==> src/rtl/frame_mode_scheduler.sv <==
`default_nettype none
// ============================================================================
// Module   : frame_mode_scheduler
// Purpose  : Steps the frame transmitter through its four Mode settings. For
//            each mode it re-arms the frame-sync FSM, waits for lock, and
//            requires LOCK_FRAMES clean locked frames before recording a pass.
//            It also keeps a sticky Fail flag (lock timeout) and a saturating
//            loss-of-sync count.
// Options  : SCHED_ABORT_ON_FAIL_EN - when defined, a lock timeout ends the
//            schedule immediately (DONE). When undefined, the schedule moves
//            on to the next mode.
// Revision : 1.0 - initial release
// ============================================================================
module frame_mode_scheduler #(
    parameter int unsigned PAYLOAD_BITS = 64,
    parameter int unsigned LOCK_FRAMES  = 4,
    parameter int unsigned TIMEOUT      = 2048,
    parameter logic [1:0]  START_MODE   = 2'b00
) (
    input  logic       Clock,
    input  logic       Reset,
    input  logic       Start,
    input  logic [1:0] SyncState,
    input  logic       DataOutEn,
    output logic [1:0] Mode,
    output logic       TxEnable,
    output logic       ResyncReq,
    output logic       Busy,
    output logic       Done,
    output logic       Fail,
    output logic [3:0] ModePass,
    output logic [7:0] LossCount
);

    // Counter widths: timeout counter holds TIMEOUT-1, bit counter holds
    // PAYLOAD_BITS-1, frame counter holds LOCK_FRAMES.
    localparam int unsigned TMO_W = (TIMEOUT > 1) ? $clog2(TIMEOUT) : 1;
    localparam int unsigned BIT_W = (PAYLOAD_BITS > 1) ? $clog2(PAYLOAD_BITS) : 1;
    localparam int unsigned FRM_W = $clog2(LOCK_FRAMES + 1);

    localparam logic [TMO_W-1:0] TMO_LAST = TMO_W'(TIMEOUT - 1);
    localparam logic [BIT_W-1:0] BIT_LAST = BIT_W'(PAYLOAD_BITS - 1);
    localparam logic [FRM_W-1:0] FRM_LAST = FRM_W'(LOCK_FRAMES - 1);

    typedef enum logic [2:0] {
        S_IDLE      = 3'd0,
        S_ARM       = 3'd1,
        S_WAIT_LOCK = 3'd2,
        S_RUN       = 3'd3,
        S_NEXT      = 3'd4,
        S_DONE      = 3'd5
    } state_t;

    state_t           state_q, state_d;
    logic [1:0]       mode_q, mode_d;
    logic             fail_q, fail_d;
    logic [3:0]       pass_q, pass_d;
    logic [7:0]       loss_q, loss_d;
    logic [TMO_W-1:0] tmo_q, tmo_d;
    logic [BIT_W-1:0] bit_q, bit_d;
    logic [FRM_W-1:0] frame_q, frame_d;
    logic             txen_q, resync_q, busy_q, done_q;

    // Next-state and datapath update for the schedule sequencer.
    always_comb begin
        state_d = state_q;
        mode_d  = mode_q;
        fail_d  = fail_q;
        pass_d  = pass_q;
        loss_d  = loss_q;
        tmo_d   = tmo_q;
        bit_d   = bit_q;
        frame_d = frame_q;

        case (state_q)
            // Start only matters when no schedule is in flight; a new schedule
            // wipes the previous results.
            S_IDLE, S_DONE: begin
                if (Start) begin
                    state_d = S_ARM;
                    mode_d  = START_MODE;
                    pass_d  = '0;
                    fail_d  = 1'b0;
                    loss_d  = '0;
                end
            end

            S_ARM: begin
                tmo_d   = '0;
                frame_d = '0;
                bit_d   = '0;
                state_d = S_WAIT_LOCK;
            end

            // Lock takes priority over a timeout landing in the same cycle.
            // Strobes seen here are not payload of a locked frame.
            S_WAIT_LOCK: begin
                if (SyncState[1]) begin
                    state_d = S_RUN;
                    frame_d = '0;
                    bit_d   = '0;
                end else if (tmo_q == TMO_LAST) begin
                    fail_d  = 1'b1;
`ifdef SCHED_ABORT_ON_FAIL_EN
                    state_d = S_DONE;
`else
                    state_d = S_NEXT;
`endif
                end else begin
                    tmo_d = tmo_q + 1'b1;
                end
            end

            // Loss of sync beats frame completion in the same cycle. The
            // verify state (01) is neither loss nor lock, so counting goes on.
            S_RUN: begin
                if (SyncState == 2'b00) begin
                    if (loss_q != 8'hFF) begin
                        loss_d = loss_q + 8'd1;
                    end
                    state_d = S_ARM;
                end else if (DataOutEn) begin
                    if (bit_q == BIT_LAST) begin
                        bit_d   = '0;
                        frame_d = frame_q + 1'b1;
                        if (frame_q == FRM_LAST) begin
                            pass_d[mode_q] = 1'b1;
                            state_d        = S_NEXT;
                        end
                    end else begin
                        bit_d = bit_q + 1'b1;
                    end
                end
            end

            // The schedule always ends after mode 11; Mode never wraps.
            S_NEXT: begin
                if (mode_q == 2'b11) begin
                    state_d = S_DONE;
                end else begin
                    mode_d  = mode_q + 2'd1;
                    state_d = S_ARM;
                end
            end

            default: begin
                state_d = S_IDLE;
            end
        endcase
    end

    // State/counter registers; the strobe-style outputs are decoded from the
    // next state so that they are registered yet line up with the state.
    always_ff @(posedge Clock) begin
        if (Reset) begin
            state_q  <= S_IDLE;
            mode_q   <= START_MODE;
            fail_q   <= 1'b0;
            pass_q   <= '0;
            loss_q   <= '0;
            tmo_q    <= '0;
            bit_q    <= '0;
            frame_q  <= '0;
            txen_q   <= 1'b0;
            resync_q <= 1'b0;
            busy_q   <= 1'b0;
            done_q   <= 1'b0;
        end else begin
            state_q  <= state_d;
            mode_q   <= mode_d;
            fail_q   <= fail_d;
            pass_q   <= pass_d;
            loss_q   <= loss_d;
            tmo_q    <= tmo_d;
            bit_q    <= bit_d;
            frame_q  <= frame_d;
            txen_q   <= (state_d == S_WAIT_LOCK) || (state_d == S_RUN);
            resync_q <= (state_d == S_ARM);
            busy_q   <= (state_d == S_ARM) || (state_d == S_WAIT_LOCK) ||
                        (state_d == S_RUN) || (state_d == S_NEXT);
            done_q   <= (state_d == S_DONE);
        end
    end

    assign Mode      = mode_q;
    assign TxEnable  = txen_q;
    assign ResyncReq = resync_q;
    assign Busy      = busy_q;
    assign Done      = done_q;
    assign Fail      = fail_q;
    assign ModePass  = pass_q;
    assign LossCount = loss_q;

endmodule

`default_nettype wire

==> config.mk <==
export PLATFORM = asap7
export DESIGN_NAME = frame_mode_scheduler
export DESIGN_NICKNAME = d
export VERILOG_FILES = /design/src/rtl/frame_mode_scheduler.sv
export SDC_FILE = /design/constraint.sdc
export NUM_CORES = 1
export LEC_CHECK = 0
export ABC_AREA = 1
export ABC_CLOCK_PERIOD_IN_PS = 370
export BUFFER_PORTS_ARGS = -buffer_cell BUFx2_ASAP7_75t_R
export CAP_MARGIN = 10
export CORE_UTILIZATION = 25
export CORNER = WC
export CTS_CLUSTER_SIZE = 30
export DETAILED_ROUTE_END_ITERATION = 10
export PLACE_DENSITY = 0.53
export SLEW_MARGIN = 20
export SYNTH_ARGS = -nofsm -noshare
export SYNTH_HDL_FRONTEND = slang
export SYNTH_SLANG_ARGS = --single-unit
==> constraint.sdc <==
# times in ps, capacitances in fF
create_clock -name Clock -period 370 [get_ports Clock]
set_input_delay 18.5 -clock Clock [delete_from_list [all_inputs] [get_ports Clock]]
set_output_delay 18.5 -clock Clock [all_outputs]
set_load 2 [all_outputs]
==> reports/qor.csv, run 1 <==
stage,metric,value,unit
outcome,violations,negative setup slack,
synth,synth_cells,338,
worst_setup_path,slowest_delay,90,ps
drt,drc,0,
outcome,status,"complete, but fails checks",
worst_setup_path,cp-start-kind,flop,
drt,routed-via-count,2989,
place,dpl.hpwl,628,um
floorplan,rows,47,
clock_tree,clockBufferDepth,2,
sta,tightest_slew,157,ps
final_layout,diodes,0,
synth,yosys_warnings,1,
clock_tree,htreeDepth,2,
final_layout,fillers,779,
floorplan,die_area,218,um2
worst_setup_path,cpMostUsedCell,NAND3x2,
synth,synth-simple-area-share,37.1,%
synth,synth-seq-area-share,29.3,%
floorplan,core_area,162,um2
synth,syn_avg_cell_area,0.121,um2
final_layout,final_cells,542,
sta,finalWorstSetupSlack,-34.1,ps
drt,drt_iter0_drc,26,
pwr,power_density,7030,mW/mm2
pwr,p_leak,0.731,uW
synth,synth_comb_area_leader,simple AND/OR/NAND/NOR gates,
worst_setup_path,worst-setup-path-type,flop to flop,
pwr,netSwitchingFraction,39.8,%
grt,grt_pass1_vias,2917,
sta,clock_skew,5.09,ps
synth,synthAdderAreaFrac,0,%
worst_setup_path,cp_slowest_cell,DFFHQNx1,
pwr,pwr-share-seq,31.8,%
final_layout,final_cell_mix,"81 x BUFx2, 45 x INVx1, 42 x NOR2x1",
place,io_buffers,24,
final_layout,layout_commonest_cell,BUFx2,
pwr,p_total,383,uW
floorplan,fp.dieH,14.8,um
sta,hold_ws,10.6,ps
pwr,combPwrFrac,52.9,%
min_path,hold_class,primary input to flop,
drt,wl,801,um
synth,synth_xor_xnor_area_share,1.96,%
place,place_inst,518,
clock_tree,numCtsBuffers,5,
synth,synthFlopType,DFFHQNx1,
floorplan,start_util,25.2,%
worst_setup_path,critPathMaxFanout,6,
worst_setup_path,path_cells,"BUFx6f, INVx5, BUFx2, OA21x2, NAND3x2, NAND3x2, BUFx3, OAI21x1, NAND2x1, NOR2x2",
sta,fin_crit,404,ps
drt,antenna_left,0,
synth,yosysUniqueCellTypes,32,
grt,grt_usage,4.74,%
drt,wl_per_cell,1.48,um
final_layout,syn2layout_area_growth,33.5,%
worst_setup_path,cp.required,434,ps
pwr,switchingPower,153,uW
pwr,ir_worst_vdd,2060,uV
floorplan,ioPinCount,25,
sta,fin_crit_sh,109,%
grt,grt_remaining_overflow,0,
place,place.gp.congestion,0.560,
pwr,p_clk_share,15.3,%
floorplan,die_w,14.8,um
final_layout,nNetsFinal,453,
clock_tree,clk_latency,82,ps
synth,synth_seq_cells,41,
sta,setup_viol,36,
sta,rsz0062_at_grt,true,
synth,syn_nets,344,
worst_setup_path,cp.arrival,468,ps
clock_tree,clockRootBuffer,BUFx4,
place,place_ws,-56.7,ps
pwr,internal_power,230,uW
synth,syn_area,40.8,um2
drt,post_drt_via_cell_ratio,5.51,
worst_setup_path,endpoint_kind,flop,
synth,synthArstFlopShare,0,%
clock_tree,numClockSinks,41,
final_layout,final_layout_size_suffix_gt1_share,44.2,%
sta,relSlewSlack,50.9,%
sta,finalMaxSlewViolations,0,
grt,grt_pass1_wl,1.31,mm
flow_run,maxCapViolCount,0,
clock_tree,clkTransAtPathRegs,37,ps
drt,drt_first_pass_iters,4,
sta,max_freq,2470,MHz
grt,grt_max_degree,17,
clock_tree,cts_tree,built,
synth,synth-compound-area-share,21.6,%
sta,hold_viol,0,
sta,tns,-777,ps
cell usage after synthesis (2+ instances only):
cell type	number	share of area (%)
INVx1	49	5.3
NAND2x1	48	10
NOR2x1	45	9.6
DFFHQNx1	41	29
AOI21x1	33	9.4
OAI21x1	21	6.0
AND2x2	14	3.0
AND3x1	12	2.6
OA21x2	12	3.0
NAND3x1	10	3.9
AO21x1	7	1.5
NOR2x2	5	1.8
XOR2x2	5	2.0
INVx2	4	0.57
AOI211x1	3	1.3
BUFx12f	3	1.9
BUFx2	3	0.54
NAND3x2	3	2.1
AND4x1	2	0.50
INVx3	2	0.36
INVx5	2	0.50
NAND2x2	2	0.71
OR2x2	2	0.43
OR4x1	2	0.50
power by group through the flow:
stage / clock, uW / combinational [uW] / sequential (uW)
after floorplan: 0 / 124 / 128
after global placement: 0 / 170 / 126
after detailed placement: 0 / 171 / 126
after CTS: 60.2 / 195 / 122
after global routing: 63.7 / 213 / 122
final: 58.8 / 203 / 122
registers in the layout, summed over array words and instances (netlist names), 2 cells and up:
signal	cells
LossCount	8
state_q	2
bit_q	6
ModePass	4
Mode	2
frame_q	3
tmo_q	11
worst max-delay path: cells and delay by family, from the launching register on:
family	cells	cell delay, ps
buffers and inverters	4	122
and+or+nand+nor	4	108
DFF	1	90
AOI/OAI and AO/OA	2	64
layer usage:
metal	routed length, um	track usage, %
M7	0	0
M6	0	0
M5	14	0.942
M4	57	1.90
M3	382	9.32
M2	346	10.9
logic make-up after synthesis:
kind of cell    Yosys count
compound gates           77
simple gates            149
flops                    41
buf+inv                  66
xor+xnor                  5
layout make-up:
cell class	count	area (um2)	share of cell area, %
clock buffer	8	0.729	1.34
multi-input combinational	231	26.6	48.7
sequential	41	12.0	21.9
timing repair buffer	110	9.56	17.5
inverter	58	2.96	5.43
tap	94	2.74	5.03
stage by stage:
stage               util (%)  instance area, um2
CTS                     32.9                53.2
detailed placement      31.0                50.1
floorplan                  -                41.0
global placement        31.0                50.1
finish                  33.7                54.5
global route            33.7                54.5
final timing paths:
kind	start	to	slack, ps	cells past startpoint
worst min-delay path	Reset	tmo_q[8]	11	3
worst max register to register	state_q[2]	LossCount[6]	-34	10
worst max-delay path	state_q[2]	LossCount[6]	-34	10
worst min register to register	tmo_q[10]	tmo_q[10]	78	1
timing repair:
action,in CTS,in global routing
endpoints found under the setup margin,36,39
pin swaps,20,16
gates resized for setup,27,12
setup buffers,10,5
hold buffers,0,0
cloned,1,0
Power figures use the tool's default switching activity.
==> run 2: changes to the inputs <==
--- a/config.mk
+++ b/config.mk
@@ -14,6 +14,7 @@
 export CTS_CLUSTER_SIZE = 30
 export DETAILED_ROUTE_END_ITERATION = 10
 export PLACE_DENSITY = 0.53
+export REMOVE_ABC_BUFFERS = 1
 export SLEW_MARGIN = 20
 export SYNTH_ARGS = -nofsm -noshare
 export SYNTH_HDL_FRONTEND = slang
==> run 2 against run 1 <==
Effect of this change:
- the run still ends with negative setup slack unresolved
- sequential share of layout area up 0.33 points
- fmax is 2.2% higher
- via count down 2.2%
- utilization is 0.50 points lower
- sequential power barely moved
- count of clock-buffer cells in the layout unchanged
- global-route usage barely moved
- critical path depth unchanged
- final cell count is 0.55% higher
- clock power rose by 19%
- critical endpoint is now tmo_q[2]
==> reports/qor.csv, run 2 (same netlist as run 1, synthesis figures left out) <==
stage,metric,value,unit,change
outcome,status,"complete, but fails checks",,
outcome,violations,negative setup slack,,
pwr,ir_worst_vdd,1850,uV,-10%
final_layout,syn2layout_area_growth,31.5,%,
pwr,combPwrFrac,50.9,%,-2.0 points
place,place.gp.congestion,0.576,,+2.8%
worst_setup_path,reg2reg_depth,10,,unchanged
min_path,min_to,Mode[0],,
drt,drt_first_pass_iters,4,,unchanged
final_layout,fin_area,53.7,um2,-1.5%
drt,antenna_left,0,,unchanged
drt,m2_length,340,um,-1.7%
grt,grt_max_degree,17,,unchanged
clock_tree,clkTransAtPathRegs,36,ps,about the same
final_layout,nNetsFinal,456,,+0.66%
sta,tightest_slew,151,ps,-6.44 ps
drt,post_drt_via_cell_ratio,5.36,,-2.8%
flow_run,maxCapViolCount,0,,unchanged
sta,tns,-601,ps,+176 ps
place,place_ws,-44.3,ps,+12.4 ps
min_path,hold_path.startpoint,Reset,,
floorplan,die_area,218,um2,unchanged
clock_tree,numCtsBuffers,5,,unchanged
clock_tree,clk_latency,83,ps,about the same
final_layout,utilization,33.2,%,-0.50 points
drt,route.m3.wl,380,um,-0.52%
worst_setup_path,worst_r2r_endpoint,tmo_q[2],,
sta,finalWorstSetupSlack,-25.4,ps,+8.66 ps
pwr,switchingPower,148,uW,-3.2%
final_layout,diodes,0,,unchanged
place,postPlaceCellArea,50.6,um2,+1.0%
worst_setup_path,endpoint_kind,flop,,
grt,grt_pass1_wl,1.32,mm,+1.1%
final_layout,largest_reg_flops,11,,unchanged
sta,hold_viol,0,,unchanged
min_path,hold_class,primary input to flop,,
grt,grt_usage,4.75,%,about the same
final_layout,layout_commonest_cell,BUFx2,,
sta,fin_crit_sh,107,%,-2.3 points
place,dpl.hpwl,625,um,-0.49%
sta,finalMaxSlewViolations,0,,unchanged
sta,fin_crit,395,ps,-8.66 ps
floorplan,ioPinCount,25,,unchanged
drt,wl,779,um,-2.7%
pwr,p_leak,0.724,uW,-0.96%
final_layout,final_cells,545,,+0.55%
drt,routed-via-count,2922,,-2.2%
worst_setup_path,critPathMaxFanout,6,,unchanged
clock_tree,clockBufferDepth,2,,unchanged
sta,rsz0062_at_grt,true,,
grt,grt_remaining_overflow,0,,unchanged
sta,clock_skew,5.04,ps,-0.0550 ps
final_layout,fillers,775,,-0.51%
worst_setup_path,cp.arrival,460,ps,-8 ps
sta,setup_viol,35,,-2.8%
drt,drc,0,,unchanged
pwr,netSwitchingFraction,37.7,%,-2.1 points
worst_setup_path,reg2reg_slack,-25,ps,+9 ps
floorplan,rows,47,,unchanged
pwr,power_density,7300,mW/mm2,+3.9%
pwr,pwr-share-seq,31.2,%,-0.6 points
place,io_buffers,24,,unchanged
worst_setup_path,cp.required,435,ps,about the same
clock_tree,clockRootBuffer,BUFx4,,
floorplan,fp.dieH,14.8,um,unchanged
final_layout,final_cell_mix,"79 x BUFx2, 48 x INVx1, 41 x DFFHQNx1, 41 x NOR2x1, 41 x NAND2x1",,
worst_setup_path,reg2reg_from,state_q[0],,
worst_setup_path,cp-start-kind,flop,,
worst_setup_path,worst-setup-path-type,flop to flop,,
final_layout,top_register,tmo_q,,
final_layout,final_layout_size_suffix_gt1_share,41.5,%,-2.7 points
sta,relSlewSlack,52.9,%,+2.0 points
pwr,internal_power,244,uW,+6.0%
drt,wl_per_cell,1.43,um,-3.3%
floorplan,die_w,14.8,um,unchanged
drt,drt_iter0_drc,49,,+88%
grt,grt_pass1_vias,2907,,-0.34%
clock_tree,htreeDepth,2,,unchanged
min_path,hold_depth,4,,+1
sta,max_freq,2530,MHz,+2.2%
pwr,p_clk_share,17.9,%,+2.6 points
clock_tree,cts_tree,built,,
clock_tree,numClockSinks,41,,unchanged
worst_setup_path,startpoint,state_q[0],,
floorplan,core_area,162,um2,unchanged
drt,wl_m4,45,um,-21%
place,place_inst,528,,+1.9%
floorplan,start_util,25.2,%,unchanged
-- run 2: cell types whose count changed in the layout (fill, tap and decap cells not counted), moves of 2 or more --
cell     before  now
AND3x1       10   12
BUFx2        81   79
BUFx3        15   18
BUFx4f        1    3
INVx1        45   48
INVx2         7    4
NAND2x1      37   41
NAND2x2      13    9
NAND3x1       4   10
NAND3x2       9    3
-- run 2: metrics by stage --
step / hold WS [ps] / power, uW
2_1_floorplan: 9.82 / 238
3_3_place_gp: 78.3 / 304
3_5_place_dp: 79.2 / 304
6_report: 26.5 / 392
5_1_grt: 27.0 / 408
4_1_cts: 22.3 / 391
-- run 2: how the worst max path moves through the flow --
stage,to,depth (start not counted)
6_report,tmo_q[2],10
5_1_grt,tmo_q[6],11
4_1_cts,tmo_q[1],11
3_5_place_dp,LossCount[2],9
3_3_place_gp,LossCount[1],9
2_1_floorplan,tmo_q[1],8
-- run 2: routing by layer --
layer	GRT usage (%)	vias to the layer above	part of all wire, %
M4	1.79	18	5.8
M2	10.7	1554	44
M3	9.45	64	49
M7	0	-	0
M1	-	1286	-
M5	1.15	0	1.7
M6	0	0	0
-- run 2: area by class of cell --
type                            count  area (um2)  share of cell area (%)
Inverter                           58        2.95                    5.49
Tap cell                           94        2.74                    5.11
Multi-Input combinational cell    231        25.5                    47.4
Sequential cell                    41        12.0                    22.3
Clock buffer                        8       0.948                    1.77
Timing Repair Buffer              113        9.64                    18.0
-- run 2: power groups by stage --
stage | logic, uW | registers (uW) | clock network, uW
2_1_floorplan | 106 | 131 | 0
3_3_place_gp | 177 | 127 | 0
3_5_place_dp | 177 | 127 | 0
4_1_cts | 197 | 122 | 72.2
5_1_grt | 210 | 123 | 75.8
6_report | 200 | 122 | 70.2
-- run 2: critical path: stages (launching register included) --
cell and delay, ps:
DFFHQNx1 84, BUFx6f 40, NAND2x2 23, BUFx3 30
NOR3x1 20, NOR2x1 38, NAND3x2 25, AOI21x1 30
BUFx3 42, NOR2x1 25, NOR2x2 17
-- run 2: timing repair --
| action | in CTS | in global routing |
|---|---|---|
| endpoints found under the hold margin | 1 | 0 |
| pin swaps | 12 | 8 |
| hold buffers | 1 | 0 |
| setup endpoints to repair | 37 | 38 |
| setup buffers | 7 | 1 |
| gates resized for setup | 33 | 7 |
==> run 3: changes to the inputs <==
--- a/config.mk
+++ b/config.mk
@@ -13,7 +13,7 @@
 export CORNER = WC
 export CTS_CLUSTER_SIZE = 30
 export DETAILED_ROUTE_END_ITERATION = 10
-export PLACE_DENSITY = 0.53
+export PLACE_DENSITY = 0.44
 export REMOVE_ABC_BUFFERS = 1
 export SLEW_MARGIN = 20
 export SYNTH_ARGS = -nofsm -noshare
==> run 3 against run 2 <==
Effect of this change:
- the flow still finishes with violations (negative setup slack)
- fmax fell by 0.54%
- die area did not move
- clock power rose by 5.1%
- total power rose by 3.4%
- flip-flop and latch count did not move
- combinational power rose by 5%
- non-clock buffer count rose by 3
- utilization rose by 0.62 points
- critical endpoint is now LossCount[3]
- largest cell class unchanged
==> reports/qor.csv, run 3 (same netlist as run 1, synthesis figures left out) <==
stage,metric,value,unit,change
outcome,status,"complete, but fails checks",,
outcome,violations,negative setup slack,,
pwr,netSwitchingFraction,37.2,%,-0.47 points
pwr,internal_power,254,uW,+4.2%
final_layout,utilization,33.8,%,+0.62 points
final_layout,largest_reg_flops,11,,unchanged
worst_setup_path,cp.required,432,ps,-3 ps
worst_setup_path,reg2reg_depth,11,,+1
clock_tree,cts_tree,built,,
final_layout,syn2layout_area_growth,34.0,%,
pwr,p_leak,0.752,uW,+3.9%
clock_tree,clockRootBuffer,BUFx4,,
clock_tree,clkTransAtPathRegs,39,ps,+2 ps
worst_setup_path,worst-setup-path-type,flop to flop,,
grt,grt_max_degree,16,,-1
floorplan,die_w,14.8,um,unchanged
final_layout,final_layout_size_suffix_gt1_share,42.5,%,+1.0 points
min_path,hold_path.startpoint,Reset,,
place,dpl.hpwl,645,um,+3.2%
drt,drt_first_pass_iters,3,,-1
pwr,switchingPower,151,uW,+2.1%
min_path,hold_class,primary input to flop,,
clock_tree,htreeDepth,2,,unchanged
worst_setup_path,critPathMaxFanout,5,,-1
pwr,ir_worst_vdd,1710,uV,-7.6%
place,io_buffers,24,,unchanged
worst_setup_path,cp.arrival,459,ps,about the same
pwr,p_total,405,uW,+3.4%
pwr,power_density,7410,mW/mm2,+1.5%
worst_setup_path,worst_r2r_endpoint,LossCount[3],,
floorplan,fp.dieH,14.8,um,unchanged
worst_setup_path,reg2reg_slack,-28,ps,-2 ps
final_layout,diodes,0,,unchanged
floorplan,core_area,162,um2,unchanged
clock_tree,numCtsBuffers,5,,unchanged
min_path,hold_depth,4,,unchanged
grt,grt_remaining_overflow,0,,unchanged
drt,wl,803,um,+3.1%
sta,hold_viol,0,,unchanged
sta,fin_crit,398,ps,+2.13 ps
worst_setup_path,endpoint_kind,flop,,
sta,max_freq,2520,MHz,-0.54%
floorplan,ioPinCount,25,,unchanged
clock_tree,clk_latency,85,ps,about the same
drt,route.m3.wl,388,um,+2.1%
sta,setup_viol,34,,-2.9%
min_path,min_to,LossCount[0],,
pwr,p_clk_share,18.2,%,+0.3 points
pwr,pwr-share-seq,30.0,%,-1.2 points
drt,wl_per_cell,1.47,um,+2.5%
grt,grt_pass1_wl,1.32,mm,about the same
sta,rsz0062_at_grt,true,,
final_layout,final_cell_mix,"82 x BUFx2, 45 x INVx1, 43 x NAND2x1",,
drt,routed-via-count,2926,,+0.14%
drt,drt_iter0_drc,16,,-67%
place,place.gp.congestion,0.559,,-2.9%
flow_run,maxCapViolCount,0,,unchanged
drt,antenna_left,0,,unchanged
sta,finalWorstSetupSlack,-27.6,ps,-2.13 ps
sta,fin_crit_sh,107,%,+0.57 points
drt,wl_m4,45,um,unchanged
pwr,combPwrFrac,51.8,%,+0.9 points
sta,tightest_slew,154,ps,+3.26 ps
floorplan,rows,47,,unchanged
clock_tree,numClockSinks,41,,unchanged
sta,relSlewSlack,51.9,%,-1.0 points
sta,finalMaxSlewViolations,0,,unchanged
sta,clock_skew,5.63,ps,+0.592 ps
drt,m2_length,349,um,+2.6%
final_layout,top_register,tmo_q,,
floorplan,die_area,218,um2,unchanged
final_layout,nNetsFinal,459,,+0.66%
final_layout,layout_commonest_cell,BUFx2,,
clock_tree,clockBufferDepth,2,,unchanged
worst_setup_path,cp-start-kind,flop,,
worst_setup_path,reg2reg_from,state_q[2],,
drt,drc,0,,unchanged
grt,grt_pass1_vias,2884,,-0.79%
floorplan,start_util,25.2,%,unchanged
sta,hold_ws,3.70,ps,-22.8 ps
drt,post_drt_via_cell_ratio,5.34,,-0.41%
grt,grt_usage,4.87,%,+0.12 points
## run 3: what timing repair did
action / in CTS / in global routing
endpoints found under the setup margin: 38 / 39
hold endpoints to repair: 0 / 0
resized for setup: 28 / 11
setup buffers: 12 / 2
pin swaps: 25 / 11
cloned: 0 / 0
hold buffers: 0 / 0
## run 3: per-stage QoR
step / cells / TNS, ps / worst slack (ps) / cell area, um2
floorplan: 330 / -2853 / -122 / 39.6
finish: 548 / -648 / -27.6 / 54.7
CTS: 547 / -680 / -32.9 / 53.9
global route: 548 / -1236 / -45.0 / 54.7
detailed placement: 527 / -1103 / -57.0 / 50.9
global placement: 527 / -1053 / -52.0 / 50.9
## run 3: power by group through the flow
stage	sequential (uW)	clock [uW]	combinational [uW]
finish	122	73.8	210
global route	122	79.1	220
detailed placement	127	0	180
floorplan	131	0	106
CTS	122	76.0	202
global placement	127	0	181
## run 3: layout make-up
| class | count | area, um2 |
|---|---|---|
| Sequential cell | 41 | 12.0 |
| Tap cell | 94 | 2.74 |
| Inverter | 58 | 2.93 |
| Fill cell | 806 | 107 |
| Clock buffer | 8 | 0.991 |
| Multi-Input combinational cell | 231 | 25.7 |
| Timing Repair Buffer | 116 | 10.4 |
## run 3: worst max-delay path by stage
stage | from | slack (ps) | cells after the start | end
finish | state_q[2] | -28 | 11 | LossCount[3]
global route | TxEnable | -45 | 10 | tmo_q[2]
CTS | state_q[0] | -33 | 10 | tmo_q[3]
detailed placement | state_q[2] | -57 | 9 | tmo_q[2]
global placement | state_q[2] | -52 | 9 | tmo_q[2]
floorplan | state_q[2] | -122 | 8 | tmo_q[1]
## run 3: routing by layer
layer	global-route usage (%)	share of wire (%)	vias to the layer above
M1	-	-	1289
M2	10.9	43	1546
M3	9.56	48	73
M4	1.64	5.6	18
M5	1.63	2.5	0
M6	0	0	0
M7	0	0	-
## run 3: worst max-delay path, cell delays in order (launching register included)
cell,delay (ps)
DFFHQNx1,84
BUFx6f,37
INVx5,14
BUFx6f,25
BUFx6f,22
OA21x2,43
NAND3x2,30
NAND3x2,33
INVx8,24
BUFx12f,29
NAND3x1,15
AOI21x1,18
